`src/rtl/bus_arbiter.sv`:
```
// Round-robin bus arbiter: grants one pending FIFO at a time,
// pops its head packet and pushes it to the header's destination(s).
module bus_arbiter #(
    parameter int width = 16,
    parameter int devices = 4,
    parameter logic [7:0] broadcast = 8'hFF
) (
    input  logic                       clk,
    input  logic                       reset,
    input  logic [devices-1:0]         pndng,
    input  logic [devices*width-1:0]   d_out,
    output logic [devices-1:0]         pop,
    output logic [devices-1:0]         push,
    output logic [width-1:0]           d_in,
    output logic                       busy,
    output logic                       drop,
    output logic [15:0]                pkt_count
);

    localparam int IW = (devices > 1) ? $clog2(devices) : 1;
    localparam logic [devices-1:0] ONE = {{(devices-1){1'b0}}, 1'b1};

    typedef enum logic [1:0] {
        IDLE = 2'd0,
        POP  = 2'd1,
        PUSH = 2'd2
    } state_t;

    state_t            state;
    logic [IW-1:0]     ptr;
    logic [IW-1:0]     gnt;
    logic [width-1:0]  data_reg;

    logic [IW-1:0]     sel;
    logic              found;
    logic [width-1:0]  head;
    logic [7:0]        hdest;
    logic [devices-1:0] gmask;

    // First pending requester at or after ptr, wrapping modulo devices.
    always_comb begin
        int idx;
        sel   = ptr;
        found = 1'b0;
        for (int k = 0; k < devices; k++) begin
            idx = int'(ptr) + k;
            if (idx >= devices)
                idx = idx - devices;
            if (!found && pndng[idx]) begin
                found = 1'b1;
                sel   = IW'(idx);
            end
        end
    end

    assign head  = d_out[int'(gnt)*width +: width];
    assign hdest = head[width-1 -: 8];
    assign gmask = ONE << gnt;

    assign d_in = data_reg;
    assign busy = (state != IDLE);

    always_ff @(posedge clk or posedge reset) begin
        if (reset) begin
            state     <= IDLE;
            ptr       <= '0;
            gnt       <= '0;
            data_reg  <= '0;
            pkt_count <= '0;
            pop       <= '0;
            push      <= '0;
            drop      <= 1'b0;
        end else begin
            unique case (state)
                IDLE: begin
                    push <= '0;
                    drop <= 1'b0;
                    if (found) begin
                        gnt   <= sel;
                        pop   <= ONE << sel;
                        state <= POP;
                    end
                end
                POP: begin
                    pop      <= '0;
                    data_reg <= head;
                    // Self-addressed and out-of-range packets are discarded.
                    if (hdest == broadcast) begin
                        push <= ~gmask;
                    end else if (int'(hdest) < devices &&
                                 hdest != 8'(gnt)) begin
                        push <= ONE << hdest;
                    end else begin
                        drop <= 1'b1;
                    end
                    state <= PUSH;
                end
                PUSH: begin
                    push <= '0;
                    drop <= 1'b0;
                    if (!drop)
                        pkt_count <= pkt_count + 16'd1;
                    if (int'(gnt) == devices - 1)
                        ptr <= '0;
                    else
                        ptr <= gnt + IW'(1);
                    state <= IDLE;
                end
                default: begin
                    pop   <= '0;
                    push  <= '0;
                    drop  <= 1'b0;
                    state <= IDLE;
                end
            endcase
        end
    end

endmodule

```
`config.mk`:
```
export PLATFORM = ihp-sg13g2
export DESIGN_NAME = bus_arbiter
export DESIGN_NICKNAME = d
export VERILOG_FILES = /design/src/rtl/bus_arbiter.sv
export SDC_FILE = /design/constraint.sdc
export NUM_CORES = 1
export LEC_CHECK = 0
export ABC_AREA = 1
export ABC_CLOCK_PERIOD_IN_PS = 1860
export BUFFER_PORTS_ARGS = -buffer_cell sg13g2_buf_2
export CAP_MARGIN = 20
export CORE_MARGIN = 24
export CORE_UTILIZATION = 50
export DETAILED_ROUTE_END_ITERATION = 7
export PLACE_DENSITY = 0.81
export SKIP_CTS_REPAIR_TIMING = 1
export SLEW_MARGIN = 20
export SYNTH_ARGS = -nofsm -noshare
export SYNTH_HDL_FRONTEND = slang
export SYNTH_SLANG_ARGS = --single-unit
```
`constraint.sdc`:
```
create_clock -name clk -period 1.86 [get_ports clk]
set_input_delay 0.372 -clock clk [delete_from_list [all_inputs] [get_ports clk]]
set_output_delay 0.372 -clock clk [all_outputs]
set_load 0.005 [all_outputs]
```
==> flow_metrics.tcl, run 1 <==
set metrics [dict create \
    status "complete, no violations" \
    worst_pin_slew_ns 0.320 \
    dpl_cell_area_mm2 0.00599 \
    dp_slack_ns 0.203 \
    multi_input_area_mm2 0.00229 \
    wl_per_cell_um 25.0 \
    first_global_vias 2914 \
    final_layout_size_suffix_gt1_frac 0.270 \
    synth-seq-cells 47 \
    post-route-min-period_ns 1.70 \
    hpwl_mm 10.3 \
    wl_metal3_mm 6.32 \
    relSlewSlack 0.872 \
    fmaxAchievable_mhz 590 \
    hold_viol_final 0 \
    swShare 0.336 \
    grt_first_pass_wirelength_mm 18.6 \
    wl_metal4_um 406 \
    critPathMaxFanout 8 \
    worst_setup_path_end_kind "register" \
    finalPower_mw 3.94 \
    drc 0 \
    start_util 0.525 \
    fp.dieArea_mm2 0.0216 \
    cts_sinks 47 \
    power.switching_mw 1.32 \
    period_share 0.912 \
    drt_wl_total_mm 12.2 \
    max_stage_delay_ns 0.27 \
    place.gp.congestion 0.612 \
    synth_cell_types 27 \
    synth.avg_cell_area_um2 13.8 \
    hp-class "register to register" \
    clockBufferDepth 2 \
    synth_top_area_share 0.470 \
    wl_metal2_mm 5.47 \
    drv_fanout 0 \
    crit_family "simple AND/OR/NAND/NOR gates" \
    final_area_mm2 0.00612 \
    drv_cap 0 \
    portBuffers 111 \
    finalMaxSlewViolations 0 \
    dpl.cell_count 478 \
    cp_slowest_cell "nor2_1" \
    grt_usage 0.0768 \
    finalSetupTns_ns 0 \
    p_leak_nw 235 \
    numCtsBuffers 9 \
    p_per_area_mw_per_mm2 643 \
    grt.overflow.total 0 \
    p_int_mw 2.62 \
    antennaDiodeCount 0 \
    regArea_mm2 0.00230 \
    ios 112 \
    vias 2764 \
    cts_max_level 3 \
    antenna_found_initial 0 \
    pwr-share-seq 0.500 \
    area_growth_syn_to_layout_pct 24.9 \
    whs_ns 0.292 \
    layout.cells.non_filler 488 \
    cp.arrival_ns 1.80 \
    synth_area_leader_cell "dfrbpq_1" \
    ant_nets 0 \
    die_w_um 147 \
    p_comb_frac 0.403 \
    synth_nets 424 \
    syn_inst 354 \
    crit_required_ns 1.97 \
    cp_cell_sequence "inv_1 > nor2_1 > a22oi_1 > nand2_1 > nand2_1 > nor3_2 > nand2_1 > a21oi_1 > nand2_1 > nand2_1" \
    ys_seq_area_frac 0.470 \
    pwr-share-clk 0.098 \
    path_buf_inv 1 \
    final_nets 559 \
    fin_worst_skew_ns 0.00893 \
    nFillCells 493 \
    clock_latency_ns 0.23 \
    viasPerCell 5.66 \
    fp.dieH_um 147 \
    tap_cells 0 \
    rsz0062_at_grt "no" \
    rows 25 \
    grt_max_degree 9 \
    dr.pass1.iters 4 \
    utilization 0.655 \
    setup_viol 0 \
    tritoncts "done" \
    startpoint_type "register" \
    critPathKind "register to register" \
    synthesis.area_mm2 0.00490 \
    fin_ws_ns 0.165 \
    first_iter_violations 148 \
    cts_root_buf "buf_4" \
    crit_top_cell "nand2_1" \
    yosysWarnings 1 \
    cts.clk_slew.worst_paths_ns 0.05 \
    synth_area_leaders "dfrbpq_1, nand2_1, nand3_1" \
    peakVddDrop_uv 6870 \
    design.core.area_mm2 0.00934 \
]
## kinds of logic after synthesis
logic type      after synthesis  share of synthesized area
mux                           1                    0.00370
xor+xnor                     11                     0.0326
flops                        47                      0.470
simple gates                189                      0.312
buf+inv                      49                     0.0626
compound gates               57                      0.120
## synthesized netlist by cell type
master and instances:
nor3_2 2, buf_4 2, mux2_1 1, and2_1 1, nand2b_2 1, nor2b_1 21
inv_1 40, xnor2_1 5, nand2_1 95, inv_4 1, nand3b_1 2, o21ai_1 11
nor2_1 30, xor2_1 6, nor3_1 5, nand3_1 25, a22oi_1 15, nor2_2 3
inv_2 1, nor2b_2 1, nand2b_1 1, a221oi_1 8, dfrbpq_1 47, nand2_2 2
buf_2 3, a21oi_1 23, buf_1 2
## cells in the final DEF (no fill, tap or decap), types with 2 or more instances in the layout
master / synthesis / layout
a21oi_1: 23 / 23
a221oi_1: 8 / 8
a22oi_1: 15 / 15
buf_1: 2 / 19
buf_2: 3 / 112
buf_4: 2 / 9
dfrbpq_1: 47 / 47
inv_1: 40 / 41
nand2_1: 95 / 95
nand2_2: 2 / 2
nand3_1: 25 / 25
nand3b_1: 2 / 2
nor2_1: 30 / 30
nor2_2: 3 / 3
nor2b_1: 21 / 21
nor3_1: 5 / 5
nor3_2: 2 / 2
o21ai_1: 11 / 11
xnor2_1: 5 / 5
xor2_1: 6 / 6
## registers in the layout, summed over array words and instances (netlist names)
| name | cells |
|---|---|
| ptr | 2 |
| gnt | 2 |
| pkt_count | 16 |
| state | 2 |
| pop | 4 |
| drop | 1 |
| d_in | 16 |
| push | 4 |
## worst register-to-register path, delay by kind of cell (launching register included)
kind | cells | stage delay [ns]
simple gates | 7 | 0.87
buf+inv | 1 | 0.09
flops | 1 | 0.26
compound gates | 2 | 0.36
## metal layers
metal   global-route usage  vias up  part of all wire
Metal1                   -     1460                 -
Metal2               0.162     1240              0.45
Metal3               0.146       64              0.52
Metal4                   0        0             0.033
Metal5                   0        -                 0
## power groups by stage
stage	combinational (mW)	sequential (mW)	clock, mW
finish	1.59	1.97	0.385
floorplan	1.05	1.95	0
detailed placement	1.59	1.98	0
global route	1.81	2.00	0.435
CTS	1.59	1.97	0.395
global placement	1.55	1.97	0
## cell type report
| class | count | area share |
|---|---|---|
| Clock buffer | 9 | 0.0213 |
| Multi-Input combinational cell | 258 | 0.375 |
| Inverter | 42 | 0.0385 |
| Timing Repair Buffer | 131 | 0.189 |
| Clock inverter | 1 | 0.000889 |
| Sequential cell | 47 | 0.376 |
## final timing paths
check                              from           end  slack, ns  cells past startpoint
min reg2reg                pkt_count[6]  pkt_count[6]       0.29                      1
max in group asynchronous         reset        pop[1]       0.98                      4
max                              gnt[1]       push[1]       0.16                     10
min in group asynchronous         reset       d_in[9]       0.48                      2
max reg2reg                      gnt[1]       push[1]       0.16                     10
min                        pkt_count[6]  pkt_count[6]       0.29                      1
(Power assumes the default switching activity.)
==> inputs of run 2 (changes only) <==
--- a/config.mk
+++ b/config.mk
@@ -11,6 +11,7 @@
 export CAP_MARGIN = 20
 export CORE_MARGIN = 24
 export CORE_UTILIZATION = 50
+export CTS_BUF_LIST = sg13g2_buf_4
 export DETAILED_ROUTE_END_ITERATION = 7
 export PLACE_DENSITY = 0.81
 export SKIP_CTS_REPAIR_TIMING = 1
==> constraint.sdc (replaced) <==
create_clock -name clk -period 1.86 [get_ports clk]
set_input_delay 0.186 -clock clk [delete_from_list [all_inputs] [get_ports clk]]
set_output_delay 0.186 -clock clk [all_outputs]
set_load 0.005 [all_outputs]
==> flow_metrics.tcl, run 2 (synthesis results as in run 1) <==
set metrics [dict create \
    numCtsBuffers 9 \
    finalMaxSlewViolations 0 \
    crit_required_ns 1.97 \
    drv_cap 0 \
    tritoncts "done" \
    die_w_um 147 \
    startpoint_type "register" \
    worst_pin_slew_ns 0.311 \
    clock_latency_ns 0.23 \
    p_leak_nw 234 \
    p_int_mw 2.62 \
    ant_nets 0 \
    pwr-share-clk 0.097 \
    power.switching_mw 1.32 \
    finalSetupTns_ns 0 \
    tap_cells 0 \
    p_per_area_mw_per_mm2 642 \
    drc 0 \
    area_growth_syn_to_layout_pct 24.9 \
    viasPerCell 5.53 \
    hpwl_mm 10.3 \
    cts_sinks 47 \
    critPathMaxFanout 7 \
    cts.clk_slew.worst_paths_ns 0.05 \
    wl_per_cell_um 24.7 \
    p_comb_frac 0.401 \
    antennaDiodeCount 0 \
    grt_first_pass_wirelength_mm 18.3 \
    pwr-share-seq 0.502 \
    worst_setup_path_end_kind "register" \
    post-route-min-period_ns 1.66 \
    grt.overflow.total 0 \
    first_global_vias 2827 \
    nFillCells 487 \
    dp_slack_ns 0.247 \
    vias 2701 \
    fp.dieArea_mm2 0.0216 \
    final_common_cell "buf_2" \
    portBuffers 111 \
    fp.dieH_um 147 \
    status "complete, no violations" \
    final_layout_size_suffix_gt1_frac 0.273 \
    grt_max_degree 9 \
    dr.pass1.iters 4 \
    final_cell_mix "buf_2, nand2_1, dfrbpq_1" \
    ios 112 \
    critPathKind "register to register" \
    period_share 0.892 \
    hp-class "input port to register" \
    rsz0062_at_grt "no" \
    antenna_found_initial 0 \
    first_iter_violations 139 \
    fin_worst_skew_ns 0.00461 \
    drv_fanout 0 \
    start_util 0.525 \
    fmaxAchievable_mhz 603 \
    multi_input_area_mm2 0.00229 \
    design.core.area_mm2 0.00934 \
    place.gp.congestion 0.633 \
    fin_ws_ns 0.201 \
    wl_metal3_mm 6.11 \
    setup_viol 0 \
    swShare 0.334 \
    cp.arrival_ns 1.77 \
    clockBufferDepth 2 \
    wl_metal4_um 211 \
    grt_usage 0.0760 \
    rows 25 \
    peakVddDrop_uv 14500 \
    hold_viol_final 0 \
    final_nets 559 \
    cts_root_buf "buf_4" \
    regArea_mm2 0.00230 \
    drt_wl_total_mm 12.1 \
    relSlewSlack 0.876 \
    cts_max_level 3 \
    wl_metal2_mm 5.75 \
]
run 2: worst paths after layout:
path	cells after the start	slack, ns	startpoint	end
min	3	0.18	d_out[37]	d_in[5]
min reg2reg	1	0.29	pkt_count[7]	pkt_count[7]
max	11	0.20	gnt[0]	push[1]
min in group asynchronous	3	0.31	reset	pkt_count[10]
max in group asynchronous	4	1.16	reset	gnt[1]
max reg2reg	11	0.20	gnt[0]	push[1]
run 2: worst max-delay path, stage by stage, from the launching register on:
cell,delay (ns)
dfrbpq_1,0.27
nand2_2,0.14
inv_2,0.10
buf_1,0.16
a22oi_1,0.11
nand2_1,0.09
nand2_1,0.08
nor3_2,0.17
nand2_1,0.12
a21oi_1,0.17
nand2_1,0.08
nand2_1,0.04
run 2: power by group through the flow:
stage	Combinational (mW)	Sequential, mW	Clock [mW]
final	1.58	1.97	0.382
after global routing	1.78	2.00	0.432
after CTS	1.58	1.98	0.391
after detailed placement	1.58	1.99	0
after global placement	1.53	1.98	0
after floorplan	1.05	1.95	0
run 2: per-stage QoR:
step	utilization	hold WS, ns	total power [mW]	cell area (um^2)	std cells
2_1_floorplan	-	0.271	2.99	4900	354
3_3_place_gp	0.641	0.283	3.52	5990	478
3_5_place_dp	0.641	0.282	3.57	5990	478
4_1_cts	0.655	0.163	3.94	6120	488
5_1_grt	0.655	0.155	4.22	6120	488
6_report	0.655	0.176	3.93	6120	488
run 2: routing by layer:
layer / up-vias / global-route usage / share of wire
Metal5: - / 0 / 0
Metal4: 0 / 0 / 0.017
Metal3: 55 / 0.137 / 0.51
Metal2: 1184 / 0.170 / 0.48
Metal1: 1462 / - / -
run 2: cell type report:
cell class	count	area share
timing repair buffer	131	0.189
clock buffer	9	0.0213
multi-input combinational	258	0.375
clock inverter	1	0.000889
inverter	42	0.0385
sequential	47	0.376
==> inputs of run 3 (changes only) <==
--- a/config.mk
+++ b/config.mk
@@ -6,14 +6,14 @@
 export NUM_CORES = 1
 export LEC_CHECK = 0
 export ABC_AREA = 1
-export ABC_CLOCK_PERIOD_IN_PS = 1860
+export ABC_CLOCK_PERIOD_IN_PS = 1400
 export BUFFER_PORTS_ARGS = -buffer_cell sg13g2_buf_2
 export CAP_MARGIN = 20
 export CORE_MARGIN = 24
-export CORE_UTILIZATION = 50
+export CORE_UTILIZATION = 47
 export CTS_BUF_LIST = sg13g2_buf_4
 export DETAILED_ROUTE_END_ITERATION = 7
-export PLACE_DENSITY = 0.81
+export PLACE_DENSITY = 0.8
 export SKIP_CTS_REPAIR_TIMING = 1
 export SLEW_MARGIN = 20
 export SYNTH_ARGS = -nofsm -noshare
==> constraint.sdc (replaced) <==
create_clock -name clk -period 1.4 [get_ports clk]
set_input_delay 0.14 -clock clk [delete_from_list [all_inputs] [get_ports clk]]
set_output_delay 0.14 -clock clk [all_outputs]
set_load 0.005 [all_outputs]
==> flow_metrics.tcl, run 3 (synthesis results as in run 1) <==
set metrics [dict create \
    status "complete, no violations" \
    hpwl_mm 10.6 \
    hold_viol_final 0 \
    relSlewSlack 0.899 \
    min_to "d_in[3]" \
    clock_latency_ns 0.23 \
    fin_worst_skew_ns 0.00381 \
    first_iter_violations 165 \
    rows 26 \
    rsz0062_at_grt "yes" \
    reg2reg_from "gnt[0]" \
    hp-class "input port to register" \
    drv_cap 0 \
    cts.clk_slew.worst_paths_ns 0.05 \
    portBuffers 111 \
    grt_usage 0.0758 \
    design.core.area_mm2 0.0100 \
    final_nets 607 \
    fp.dieH_um 150 \
    fp.dieArea_mm2 0.0225 \
    worstHoldPathCells 3 \
    fin_ws_ns 0.00587 \
    critPathMaxFanout 5 \
    drv_fanout 0 \
    critPathKind "register to register" \
    finalSetupTns_ns 0 \
    regToRegSetupSlack_ns 0.006 \
    drt_wl_total_mm 12.9 \
    viasPerCell 5.38 \
    setup_viol 0 \
    utilization 0.664 \
    cts_sinks 47 \
    whs_ns 0.122 \
    worst_pin_slew_ns 0.252 \
    cts_root_buf "buf_4" \
    worst_setup_path_end_kind "register" \
    die_w_um 150 \
    clockBufferDepth 2 \
    vias 2885 \
    tritoncts "done" \
    dr.pass1.iters 4 \
    dp_slack_ns -0.0639 \
    reg2reg_to "push[2]" \
    finalMaxSlewViolations 0 \
    final_common_cell "buf_2" \
    place.gp.congestion 0.606 \
    antennaDiodeCount 0 \
    final_cell_mix "buf_2, nand2_1, buf_1" \
    worstRegToRegCells 10 \
    path_buf_inv 2 \
    wl_per_cell_um 24.1 \
    ios 112 \
    post-route-min-period_ns 1.39 \
    peakVddDrop_uv 9730 \
    cts_max_level 3 \
    final_layout_size_suffix_gt1_frac 0.336 \
    drc 0 \
    area_growth_syn_to_layout_pct 35.4 \
    numCtsBuffers 9 \
    startpoint_type "register" \
    start_util 0.490 \
    grt_first_pass_wirelength_mm 18.8 \
    antenna_found_initial 0 \
    layout.cells.non_filler 536 \
    crit_required_ns 1.51 \
    cp_slowest_cell "dfrbpq_2" \
    cp.arrival_ns 1.51 \
    max_stage_delay_ns 0.24 \
    p_per_area_mw_per_mm2 866 \
    grt.overflow.total 0 \
    cp_cell_sequence "buf_1 > nor2_2 > buf_2 > a22oi_1 > nand3_1 > nor3_1 > nand2_2 > a21oi_2 > nand2_1 > nand2_1" \
    ant_nets 0 \
    worstHoldStart "d_out[35]" \
    p_leak_nw 250 \
    dpl.cell_count 506 \
    first_global_vias 2946 \
    tap_cells 0 \
    crit_top_cell "nand2_1" \
    period_share 0.996 \
    fmaxAchievable_mhz 717 \
    crit_family "simple AND/OR/NAND/NOR gates" \
    grt_max_degree 9 \
]
==> run 3: changes by cell type in the layout (fill, tap and decap cells not counted), sizes merged <==
cell and change:
buf +48
==> run 3: metrics by stage <==
step	area (um^2)	total power, mW
final	6640	5.75
after floorplan	4900	3.98
after global placement	6200	4.84
after global routing	6640	6.16
after detailed placement	6200	4.92
after CTS	6330	5.45
==> run 3: layer usage <==
layer	routed length, um	up-vias	GRT usage
Metal5	0	-	0
Metal4	333	0	0
Metal3	6520	67	0.139
Metal2	6050	1265	0.166
Metal1	-	1553	-
==> run 3: final cells by class <==
class / count / area (um^2)
repair buffers: 179 / 1540
multi-input cells: 258 / 2400
inverters: 42 / 249
clock buffers: 9 / 131
clock inverters: 1 / 5.44
fillers: 522 / 3360
flip-flops and latches: 47 / 2310
==> run 3: power breakdown <==
group,internal (mW),switching (mW)
sequential,2.42,0.197
clock,0.239,0.289
combinational,1.11,1.48
==> run 3: worst min-delay path, stage by stage <==
cell and delay [ns]:
buf_2 0.06, a21oi_1 0.07, a22oi_1 0.05
==> run 3: how the worst max path moves through the flow <==
| stage | startpoint | end | slack (ns) | depth (start not counted) |
|---|---|---|---|---|
| 2_1_floorplan | state[0] | pkt_count[15] | 0.05 | 11 |
| 3_3_place_gp | gnt[0] | push[1] | -0.03 | 11 |
| 3_5_place_dp | gnt[0] | push[2] | -0.06 | 11 |
| 4_1_cts | gnt[0] | push[2] | -0.08 | 11 |
| 5_1_grt | pkt_count[0] | pkt_count[15] | -0.1 | 10 |
| 6_report | gnt[0] | push[2] | 0.006 | 10 |
